### src/rtl/binary_to_bcd_seq.sv
// Sequential shift-and-add-3 binary-to-BCD converter with start/busy/done handshake.
// Optional two's-complement input handling is enabled by defining BCD_SIGNED_EN.
module binary_to_bcd_seq #(
  parameter int unsigned WIDTH  = 8,
  parameter int unsigned DIGITS = 3
) (
  input  logic                clk,
  input  logic                rst,
  input  logic                start,
  input  logic [WIDTH-1:0]    bin_in,
  output logic                busy,
  output logic                done,
  output logic [4*DIGITS-1:0] bcd_out
`ifdef BCD_SIGNED_EN
  ,
  output logic                sign_out
`endif
);

  localparam int unsigned CW = $clog2(WIDTH + 1);
  localparam int unsigned BW = 4 * DIGITS;

  typedef enum logic [1:0] {
    IDLE  = 2'd0,
    SHIFT = 2'd1,
    DONE  = 2'd2
  } state_e;

  state_e           state_q;
  logic [CW-1:0]    cnt_q;
  logic [WIDTH-1:0] shreg_q;
  logic [WIDTH-1:0] shreg_sh;
  logic [WIDTH-1:0] operand;
  logic [BW-1:0]    scratch_q;
  logic [BW-1:0]    scratch_adj;
  logic [BW-1:0]    scratch_sh;
  logic [BW-1:0]    bcd_q;
  logic             busy_q;
  logic             done_q;
  logic             accept;
`ifdef BCD_SIGNED_EN
  logic             sign_p_q;
  logic             sign_q;
`endif

  // Add-3 correction on every digit, then one left shift of {scratch, shift reg}.
  always_comb begin
    scratch_adj = scratch_q;
    for (int unsigned i = 0; i < DIGITS; i++) begin
      if (scratch_q[4*i +: 4] >= 4'd5) begin
        scratch_adj[4*i +: 4] = scratch_q[4*i +: 4] + 4'd3;
      end
    end
    scratch_sh = {scratch_adj[BW-2:0], shreg_q[WIDTH-1]};
    shreg_sh   = shreg_q << 1;
  end

  always_comb begin
`ifdef BCD_SIGNED_EN
    operand = bin_in[WIDTH-1] ? -bin_in : bin_in;
`else
    operand = bin_in;
`endif
    accept = start && ((state_q == IDLE) || (state_q == DONE));
  end

  // Accept handling sits after the case so DONE can restart without a duplicated branch.
  always_ff @(posedge clk) begin
    if (rst) begin
      state_q   <= IDLE;
      cnt_q     <= '0;
      shreg_q   <= '0;
      scratch_q <= '0;
      bcd_q     <= '0;
      busy_q    <= 1'b0;
      done_q    <= 1'b0;
`ifdef BCD_SIGNED_EN
      sign_p_q  <= 1'b0;
      sign_q    <= 1'b0;
`endif
    end else begin
      done_q <= 1'b0;
      case (state_q)
        IDLE: begin
          state_q <= IDLE;
        end
        SHIFT: begin
          scratch_q <= scratch_sh;
          shreg_q   <= shreg_sh;
          cnt_q     <= cnt_q - CW'(1);
          if (cnt_q == CW'(1)) begin
            state_q <= DONE;
            busy_q  <= 1'b0;
          end
        end
        DONE: begin
          bcd_q   <= scratch_q;
          done_q  <= 1'b1;
`ifdef BCD_SIGNED_EN
          sign_q  <= sign_p_q;
`endif
          state_q <= IDLE;
        end
        default: begin
          state_q <= IDLE;
          busy_q  <= 1'b0;
        end
      endcase

      if (accept) begin
        shreg_q   <= operand;
        scratch_q <= '0;
        cnt_q     <= CW'(WIDTH);
        state_q   <= SHIFT;
        busy_q    <= 1'b1;
`ifdef BCD_SIGNED_EN
        sign_p_q  <= bin_in[WIDTH-1];
`endif
      end
    end
  end

  assign busy    = busy_q;
  assign done    = done_q;
  assign bcd_out = bcd_q;
`ifdef BCD_SIGNED_EN
  assign sign_out = sign_q;
`endif

endmodule

### config.mk
export PLATFORM = ihp-sg13g2
export DESIGN_NAME = binary_to_bcd_seq
export DESIGN_NICKNAME = d
export VERILOG_FILES = /design/src/rtl/binary_to_bcd_seq.sv
export SDC_FILE = /design/constraint.sdc
export NUM_CORES = 1
export LEC_CHECK = 0
export BUFFER_PORTS_ARGS = -buffer_cell sg13g2_buf_2
export CAP_MARGIN = 20
export CORE_MARGIN = 20
export CORE_UTILIZATION = 57
export CTS_BUF_LIST = sg13g2_buf_4 sg13g2_buf_8 sg13g2_buf_16
export DETAILED_ROUTE_END_ITERATION = 10
export HOLD_SLACK_MARGIN = 0.03
export PLACE_DENSITY = 0.81
export SETUP_SLACK_MARGIN = 0.4
export SYNTH_ARGS = -nofsm -noshare
export SYNTH_HDL_FRONTEND = slang
export SYNTH_SLANG_ARGS = --single-unit
### constraint.sdc
create_clock -name clk -period 1.2 [get_ports clk]
set_clock_uncertainty 0.15 [all_clocks]
set_input_delay 0.12 -clock clk [delete_from_list [all_inputs] [get_ports clk]]
set_output_delay 0.12 -clock clk [all_outputs]
set_load 0.005 [all_outputs]
---- Word-level counts from Yosys, hierarchy flattened ----
Cells that the tools add are included.
storage, ports and cells
  register bits ........................... 40
  bits of input ports ..................... 11
  logic and storage cells ................. 44
  output and inout bits ................... 14
operators by class
  bitwise logic cells ..................... 1
  muxes and demuxes ....................... 14
  add/sub/neg operators ................... 4
  equality and inequality tests ........... 5
  $lt $le $gt $ge ......................... 3
  reduce and logical (&&, ||, !) cells .... 8
operators by type and width
  cell                   count
  $mux W4                4
  $mux W8                2
  $ge A4 B3 Y1 const B   3
  $add A4 B2 Y4 const B  2
  $mux W1                6
  $eq A4 B1 Y1 const B   1
  $reduce_or A2 Y1       2
  $sub A4 B1 Y4 const B  1
  $add A3 B2 Y3 const B  1
  $mux W3                1
  $ne A3 B3 Y1 const B   1
  $reduce_or A3 Y1       1
  $eq A2 B1 Y1 const B   1
  $eq A2 B2 Y1 const B   1
  $logic_not A2 Y1       1
  $ne A2 B1 Y1 const B   1
  $pmux W1 S2            1
  $reduce_and A2 Y1      1
  $reduce_bool A2 Y1     1
  $logic_and A1 B1 Y1    1
  $logic_or A1 B1 Y1     1
  $not A1 Y1             1

---- Depth between registers and ports, before layout ----
Gate-level depths: netlist of the first run.
  depth after elaboration ................. 5
  mapped depth ............................ 6
  gate-level depth less buffers ........... 4

---- Worst setup path before layout of the first run ----
OpenSTA, ideal clock, no wires.
  path kind ............................... register to register
  start ................................... reg state_q[1]
  end ..................................... reg cnt_q[1]
  buffers on the path ..................... 2
  data required time ...................... 0.930 ns
  arrival ................................. 0.699 ns
  period minus slack after synthesis ...... 0.969 ns
  stages on the path, launching flop included .. 7
  library setup time ...................... 0.120 ns
  setup slack ............................. 0.231 ns
  cells stage by stage .................... dfrbpq_1 nand2b_2 buf_8 buf_16 o21ai_1 nor2b_1 nor2_1
between the ends
  longest elaborated chain between the ends .. 4
  elaborated cells on any way between the ends .. 6
  classes of those cells .................. 2 x eq/ne; 4 x reduce/logical
ends and longest elaborated chain
  what                                              RTL line  RTL
  start: declaration                                29        state_e state_q;
  start signal: assignment                          70        state_q <= IDLE;
  start signal: assignment                          85        state_q <= IDLE;
  start signal: assignment                          92        state_q <= DONE;
  $eq A2 B2 Y1 or $logic_not A2 Y1 (tied branches)  64        accept = start && ((state_q == IDLE) || (state_q == DONE));
  $logic_or A1 B1 Y1                                64
  $logic_and A1 B1 Y1                               64
  $reduce_or A2 Y1 (no line)                        n/a
  end signal: assignment                            90        cnt_q <= cnt_q - CW'(1);
  end signal: assignment                            113       cnt_q <= CW'(WIDTH);
  end: declaration                                  30        logic [CW-1:0] cnt_q;
Parallel ways exist; a longest one is shown, timed or not.
A chain may end at the register's enable or synchronous reset.

---- Worst setup path after layout of the first run ----
  start ................................... reg state_q[1]
  end ..................................... reg shreg_q[1]
between the ends
  longest elaborated chain between the ends .. 4
  elaborated cells on any way between the ends .. 7
  classes of those cells .................. 2 x eq/ne; 1 x mux; 4 x reduce/logical
ends and longest elaborated chain
  what                                              RTL line  RTL
  $eq A2 B2 Y1 or $logic_not A2 Y1 (tied branches)  64
  $logic_or A1 B1 Y1                                64
  $logic_and A1 B1 Y1                               64
  $mux W8 or $reduce_bool A2 Y1 (tied branches)     n/a
  end signal: assignment                            89        shreg_q <= shreg_sh;
  end signal: assignment                            111       shreg_q <= operand;
  end: declaration                                  31        logic [WIDTH-1:0] shreg_q;
Parallel ways exist; a longest one is shown, timed or not.

==> metrics, run 1 <==
Longest Clk Path Bufs=2; average wire per cell in the routed design=21.5 um; antenna violation net count after detailed routing=0; number of distinct standard cells referenced by the synthesized netlist=23; critical path peak fanout=8; Crit Path Class=reg -> reg; DP HPWL=4290 um; total power after layout=0.00281 W; Std-Cell Core Area=approximately 6000 sq um; I/O pin count=25; total of max-cap violations=0; count of clock tree sinks=40; area of the die=14200 sq um; number of tap instances=0; post-route standard cell area excluding fillers=4960 sq um; setup TNS after final layout=0 ns; setup slack on the worst flop-to-flop path=0.15 ns; clock tree from TritonCTS=done; insertion delay of the later-clocked pin in the worst-skew pair=around 0.23 ns; vertical extent of the die=119 um; launching element type of the critical path=flop; Yosys warnings=1; final std cells w/o fill=328; Layout Nets=approximately 330; Worst Tran Pin Value=0.226 ns; WL Metal2=3710 um; worst setup path start=state_q[1]; hold path startpoint=start; mean area per synthesized cell=16.9 sq um; register clock-pin slew on the reported worst setup and hold paths=0.04 ns; critical path endpoint category=flop; portion of synthesized cell area occupied by the leading cell type=0.549; Final setup violation count=0; headroom to the max-slew limit=0.910; initial antenna violation count=0; setup repair after global routing missed its margin=yes; Hold-fix buffers, CTS=9; number of storage elements in the synthesis netlist=40; power density over the cells=about 570 nW/um^2; total iterations of the first detailed-routing run=4; most frequent cells in the layout=sg13g2_tiehi (40), sg13g2_dfrbpq_1 (34), sg13g2_nor2_1 (33); average vias per placed instance=5.58; # H-tree levels=3; number of vias after detailed routing=1830; Total Routing Usage GR=0.0669; starting density of the core=0.600; wire length on Metal4=644 um; Hold Violations, Final=0; count of fill cells added during filler insertion=202; clock buffer count from CTS=9; Antenna diodes=0; pre-CTS setup slack=roughly 0.094 ns; path type of the worst min-delay path=in -> reg; global route total overflow=0; total cell area at the placement stage=4030 sq um; routed length on Metal3=2700 um; launching point of the worst reg2reg path=state_q[1]; Remaining DRCs=0; Sequential Area=1970 sq um; # rows=20; leading cell type in the layout, fill and taps excluded=sg13g2_tiehi; IR drop worst, VDD=6.90 mV; maximum number of pins on one net before global-route repair=9; number of max-fanout violations in the final report=0; synthesis-to-layout area growth=38.8%; number of global-route vias before repair=about 1700; cell at the root of the clock tree=sg13g2_buf_4; count of buffers inserted at the top-level ports=24; Final WS setup=0.154 ns; Tmin final=1.05 ns; global-route wire length before repair=10400 um; largest area contributor in the synthesized netlist=sg13g2_dfrbpq_1; initial DRC count=roughly 180; last weighted congestion value of the routability-driven placer=0.500; arrival time worst endpoint=0.97 ns; Die X=119 um; share of the cycle needed by the critical path after routing=0.872; total wire length after detailed routing=just over 7000 um; register area share after synthesis=0.549; maximum clock rate=956 MHz; data required time at the worst endpoint=roughly 1.1 ns; post-placement cell count=roughly 280; number of max-slew violations in the final report=0; layout cell share with drive strength beyond 1=0.317; gate count after technology mapping=approximately 210; run status=completed; Mapped Area=3570 sq um; LEAKAGE=103 nW; combined area of the multi-input logic cells=1560 sq um; dominant cells by area after synthesis=sg13g2_dfrbpq_1 (55%), sg13g2_nor2_1 (7.5%), sg13g2_nand2_1 (6.9%)
-- synth_stat cells --
cell and number:
sg13g2_nand2_1 34, sg13g2_nand3b_1 3, sg13g2_inv_1 5, sg13g2_nor3_2 1
sg13g2_a221oi_1 8, sg13g2_dfrbpq_1 40, sg13g2_o21ai_1 11, sg13g2_nor3_1 5
sg13g2_nand2b_2 3, sg13g2_nor4_2 1, sg13g2_buf_8 3, sg13g2_nor2b_1 4
sg13g2_nand3_1 3, sg13g2_nor2b_2 1, sg13g2_tiehi 1, sg13g2_nor4_1 5
sg13g2_a21oi_1 26, sg13g2_xnor2_1 5, sg13g2_nor2_1 37, sg13g2_buf_2 5
sg13g2_buf_16 1, sg13g2_and2_1 7, sg13g2_buf_1 2
-- layout make-up --
type                            instances  area share
Clock buffer                            9      0.0264
Clock inverter                          7     0.00769
Inverter                                5     0.00549
Multi-Input combinational cell        154       0.315
Sequential cell                        40       0.398
Tie cell                               40      0.0586
Timing Repair Buffer                   73       0.189
-- worst max-delay path, stage by stage, from the launching register on --
cell	delay (ns)
sg13g2_dfrbpq_2	0.20
sg13g2_nand2b_2	0.12
sg13g2_buf_4	0.13
sg13g2_and2_1	0.11
sg13g2_a221oi_1	0.05
sg13g2_nor3_1	0.14
-- kinds of logic after synthesis --
logic type,Yosys count,share of synthesized area
and+or+nand+nor,104,0.245
AOI/OAI and AO/OA,45,0.127
DFF,40,0.549
buffers and inverters,16,0.0569
xor gates and xnor gates,5,0.0203
other,1,0.00203
-- metal layers --
| layer | up-vias | track usage | share of wire |
|---|---|---|---|
| Metal2 | 789 | 0.193 | 0.53 |
| Metal4 | 0 | 0.00103 | 0.091 |
| Metal3 | 99 | 0.0884 | 0.38 |
| Metal1 | 942 | - | - |
| Metal5 | - | 0 | 0 |
-- repair_timing --
| item | CTS | global route |
|---|---|---|
| endpoints found under the hold margin | 9 | 2 |
| gates cloned | 0 | 0 |
| pin swaps | 5 | 14 |
| setup endpoints to repair | 40 | 48 |
| resized for setup | 38 | 33 |
| setup buffers | 14 | 11 |
-- through the flow --
step,hold slack (ns),utilization
after floorplan,0.0935,-
after global placement,0.136,0.678
after detailed placement,0.140,0.678
after CTS,0.0134,0.788
after global routing,0.00689,0.833
final,0.0233,0.833
-- flip-flops by register name, summed over array words and instances (netlist names) --
name / flops
bcd_out: 12
scratch_q: 12
shreg_q: 8
cnt_q: 4
state_q: 2
busy: 1
done: 1
-- power by group --
group,switching [W],internal (W)
registers,0.0000353,0.00187
logic,0.000151,0.000157
clock network,0.000306,0.000293
-- final timing paths --
path / endpoint / cells past startpoint
setup / recovery: shreg_q[1] / 5
hold / removal: shreg_q[7] / 3
setup reg to reg: shreg_q[1] / 5
hold reg to reg: scratch_q[0] / 2
No activity file was read; power rests on OpenSTA's default activity.
==> inputs of run 2 (changes only) <==
RECOVER_POWER = 25   (was default)
==> metrics, run 2 (same netlist as run 1, synthesis figures left out) <==
number of vias after detailed routing=1802; critical path peak fanout=4; Hold Violations, Final=0; number of max-fanout violations in the final report=0; antenna violation net count after detailed routing=0; number of global-route vias before repair=approximately 1700; average wire per cell in the routed design=roughly 21 um; Layout Nets=334; post-route core utilization=0.829; total wire length after detailed routing=7030 um; # rows=20; Hold-fix buffers, CTS=9; Std-Cell Core Area=5950 sq um; I/O pin count=25; most frequent cells in the layout=sg13g2_tiehi (40), sg13g2_dfrbpq_1 (37), sg13g2_nor2_1 (33); global-route wire length before repair=10400 um; CP bufs+invs=3; instance count along the most critical hold path=3; path type of the worst min-delay path=in -> reg; hold path startpoint=start; sequence of cells on the critical path=buf_1, buf_2, buf_8, nand3b_1, a21oi_1, a221oi_1, nor2_1; LEAKAGE=102 nW; combined area of the multi-input logic cells=1560 sq um; # H-tree levels=3; Worst Tran Pin Value=0.224 ns; setup slack on the worst flop-to-flop path=0.15 ns; setup repair after global routing missed its margin=yes; register clock-pin slew on the reported worst setup and hold paths=0.04 ns; launching element type of the critical path=flop; setup TNS after final layout=0 ns; power density over the cells=571 nW/um^2; Die X=between 100 and 150 um; clock tree from TritonCTS=done; Longest Clk Path Bufs=2; synthesis-to-layout area growth=38.2%; total cell area at the placement stage=4030 sq um; Antenna diodes=0; Total Routing Usage GR=0.0669; headroom to the max-slew limit=0.911; post-route standard cell area excluding fillers=4930 sq um; maximum clock rate=955 MHz; run status=completed; initial antenna violation count=0; Tmin final=between 1 and 1.5 ns; number of max-slew violations in the final report=0; Sequential Area=1970 sq um; last weighted congestion value of the routability-driven placer=0.500; count of buffers inserted at the top-level ports=24; initial DRC count=176; average vias per placed instance=5.49; number of tap instances=0; arrival time worst endpoint=1.00 ns; clock buffer count from CTS=9; total iterations of the first detailed-routing run=4; Final setup violation count=0; slowest cell delay on critical path=about 0.20 ns; IR drop worst, VDD=between 6 and 7 mV; starting density of the core=0.600; vertical extent of the die=around 120 um; global route total overflow=0; crit path max-delay cell type=sg13g2_dfrbpq_2; count of fill cells added during filler insertion=208; data required time at the worst endpoint=1.15 ns; launching point of the worst reg2reg path=state_q[1]; total of max-cap violations=0; Remaining DRCs=0; layout cell share with drive strength beyond 1=0.277; insertion delay of the later-clocked pin in the worst-skew pair=0.23 ns; area of the die=around 14000 sq um; maximum number of pins on one net before global-route repair=9; cell count of the worst reg-to-reg path=7; count of clock tree sinks=40; critical path endpoint category=flop; endpoint of the worst-slack reg-to-reg timing path=scratch_q[9]; total power after layout=0.00282 W; share of the cycle needed by the critical path after routing=0.873; cell class contributing the biggest share of worst-path delay=buffers and inverters; leading cell type in the layout, fill and taps excluded=sg13g2_tiehi; cell at the root of the clock tree=sg13g2_buf_4; DP HPWL=4290 um; Crit Path Class=reg -> reg; capture endpoint of the worst hold path=shreg_q[7]
==> run 2: cell count changes in the layout (fill, tap and decap cells not counted) <==
cell,previous run,this run
sg13g2_buf_1,15,25
sg13g2_buf_2,32,22
sg13g2_dfrbpq_1,34,37
sg13g2_dfrbpq_2,6,3
==> run 2: routing by layer <==
layer / GRT usage / part of all wire / wire [um]
Metal5: 0 / 0 / 0
Metal4: 0.00103 / 0.086 / 602
Metal3: 0.0884 / 0.38 / 2680
Metal2: 0.193 / 0.53 / 3750
==> run 2: timing repair <==
item / in CTS / in global routing
setup buffers: 14 / 11
endpoints found under the hold margin: 9 / 2
setup endpoints to repair: 40 / 48
pin swaps: 5 / 14
gates resized for setup: 38 / 33
==> run 2: worst max path at each step <==
stage / from / end / cells past startpoint / slack (ns)
2_1_floorplan: state_q[1] / cnt_q[1] / 6 / 0.26
3_3_place_gp: state_q[0] / shreg_q[7] / 4 / 0.14
3_5_place_dp: state_q[1] / shreg_q[3] / 5 / 0.09
4_1_cts: state_q[1] / cnt_q[3] / 5 / 0.22
5_1_grt: state_q[1] / shreg_q[1] / 5 / 0.08
6_report: state_q[1] / scratch_q[9] / 7 / 0.15
==> run 2: layout make-up <==
| cell class | count | share of cell area |
|---|---|---|
| multi-input combinational | 154 | 0.316 |
| clock buffer | 9 | 0.0265 |
| sequential | 40 | 0.398 |
| inverter | 5 | 0.00552 |
| clock inverter | 7 | 0.00773 |
| timing repair buffer | 73 | 0.187 |
| tie | 40 | 0.0589 |
==> run 2: tightest hold or removal path, delay by kind of cell <==
kind,cells,cell delay [ns]
AOI/OAI and AO/OA,1,0.12
buffers and inverters,1,0.08
and+or+nand+nor,1,0.04
==> run 2: power breakdown <==
| part | switching [W] | internal (W) |
|---|---|---|
| Combinational | 0.000151 | 0.000157 |
| Clock | 0.000309 | 0.000293 |
| Sequential | 0.0000354 | 0.00187 |
==> run 2: per-stage QoR <==
step,instances,hold WS [ns],worst slack [ns]
after global placement,278,0.136,0.141
after CTS,317,0.0134,0.216
after global routing,328,0.00689,0.0783
final,328,0.0233,0.153
after detailed placement,278,0.140,0.0937
after floorplan,250,0.0935,0.260
==> inputs of run 3 (changes only) <==
CORE_MARGIN = 22   (was 20)
PLACE_DENSITY = 0.85   (was 0.81)
==> metrics, run 3 (same netlist as run 1, synthesis figures left out) <==
Hold Violations, Final=5; Hold-fix buffers, CTS=3; last weighted congestion value of the routability-driven placer=around 0.50; Longest Clk Path Bufs=2; total iterations of the first detailed-routing run=4; cell at the root of the clock tree=sg13g2_buf_4; headroom to the max-slew limit=0.937; number of tap instances=0; Remaining DRCs=0; run status=finished, violations left; Tmin final=1.03 ns; Final WS setup=about 0.17 ns; average vias per placed instance=5.38; launching element type of the critical path=flop; vertical extent of the die=123 um; clock tree from TritonCTS=done; antenna violation net count after detailed routing=0; setup repair after global routing missed its margin=yes; pre-CTS setup slack=between 0.1 and 0.15 ns; average wire per cell in the routed design=19.7 um; LEAKAGE=around 110 nW; Die X=123 um; clock buffer count from CTS=9; path type of the worst min-delay path=in -> reg; minimum hold slack=-0.0533 ns; most frequent cells in the layout=sg13g2_tiehi (40), sg13g2_nor2_1 (35), sg13g2_dfrbpq_1 (34); GR peak layer=Metal2; arrival time worst endpoint=0.96 ns; Crit Path Class=reg -> reg; leading cell type in the layout, fill and taps excluded=sg13g2_tiehi; total power after layout=0.00276 W; Worst Tran Pin Value=0.158 ns; total cell area at the placement stage=slightly above 4000 sq um; critical path peak fanout=8; Final setup violation count=0; maximum number of pins on one net before global-route repair=9; synthesis-to-layout area growth=26.7%; Antenna diodes=0; global-route wire length before repair=9960 um; power density over the cells=between 600 and 700 nW/um^2; global route total overflow=0; register clock-pin slew on the reported worst setup and hold paths=0.05 ns; # rows=20; initial antenna violation count=0; number of global-route vias before repair=1684; number of max-slew violations in the final report=0; number of max-fanout violations in the final report=0; critical path endpoint category=flop; Layout Nets=325; layout cell share with drive strength beyond 1=0.197; count of clock tree sinks=40; count of buffers inserted at the top-level ports=24; setup slack on the worst flop-to-flop path=between 0.15 and 0.2 ns; area of the die=roughly 15000 sq um; Std-Cell Core Area=5950 sq um; violated checks=negative hold slack; # H-tree levels=3; IR drop worst, VDD=roughly 3.8 mV; total wire length after detailed routing=about 6300 um; I/O pin count=25; GR Metal3 Demand/Resource=0.0795; starting density of the core=0.600; total of max-cap violations=0; post-route standard cell area excluding fillers=4520 sq um; maximum clock rate=between 900 and 1000 MHz; Metal4 track demand over resource=0; share of the cycle needed by the critical path after routing=0.860; initial DRC count=96; global routing usage on Metal2=0.157; number of vias after detailed routing=1715; Total Routing Usage GR=0.0567; insertion delay of the later-clocked pin in the worst-skew pair=~0.22 ns; setup TNS after final layout=0 ns; DP HPWL=roughly 4300 um; data required time at the worst endpoint=1.13 ns
run 3: cell types whose count changed in the layout (fill, tap and decap cells not counted), moves of 6 or more:
cell and delta:
sg13g2_nand2_1 +11, sg13g2_buf_1 +7, sg13g2_nand2_2 -11, sg13g2_a21oi_2 -10, sg13g2_a21oi_1 +10, sg13g2_buf_8 -14
sg13g2_dlygate4sd3_1 -6
run 3: area by class of cell:
type	count	area, sq um
Fill cell	259	1430
Inverter	5	27.2
Sequential cell	40	1970
Clock inverter	7	38.1
Clock buffer	9	131
Timing Repair Buffer	64	590
Tie cell	40	290
Multi-Input combinational cell	154	1480
run 3: through the flow:
| step | std cells | util | hold WS (ns) |
|---|---|---|---|
| after global routing | 319 | 0.760 | -0.0569 |
| final | 319 | 0.760 | -0.0533 |
| after global placement | 279 | 0.682 | 0.135 |
| after detailed placement | 279 | 0.682 | 0.140 |
| after CTS | 314 | 0.747 | -0.0867 |
| after floorplan | 250 | - | 0.0935 |
run 3: report_power, final:
| group | switching (W) | total [W] | internal, W |
|---|---|---|---|
| combinational | 0.000138 | 0.000252 | 0.000114 |
| clock | 0.000310 | 0.000603 | 0.000293 |
| sequential | 0.0000339 | 0.00191 | 0.00187 |
run 3: critical path, stage by stage (launching register included):
cell             delay, ns
sg13g2_dfrbpq_2       0.22
sg13g2_nand2b_2       0.17
sg13g2_buf_4          0.13
sg13g2_nor2_1         0.07
sg13g2_a21oi_1        0.04
sg13g2_nor3_1         0.12
run 3: routing by layer:
layer   part of all wire  wire length (um)  up-vias
Metal1                 -                 -      915
Metal2              0.58              3610      752
Metal3              0.39              2420       48
Metal4             0.039               244        0
Metal5                 0                 0        -
run 3: path summary, 6_finish.rpt:
check,startpoint,endpoint,depth (start not counted)
setup / recovery,state_q[0],shreg_q[0],5
hold / removal,bin_in[2],shreg_q[2],3
setup reg to reg,state_q[0],shreg_q[0],5
hold reg to reg,bcd_out[2],bcd_out[2],2
run 3: timing repair:
action                                  in CTS  in global routing
setup buffers                               16                  5
gates resized for setup                     18                 13
endpoints found under the hold margin       10                  7
endpoints found under the setup margin      40                 49
pin swaps                                    4                  2
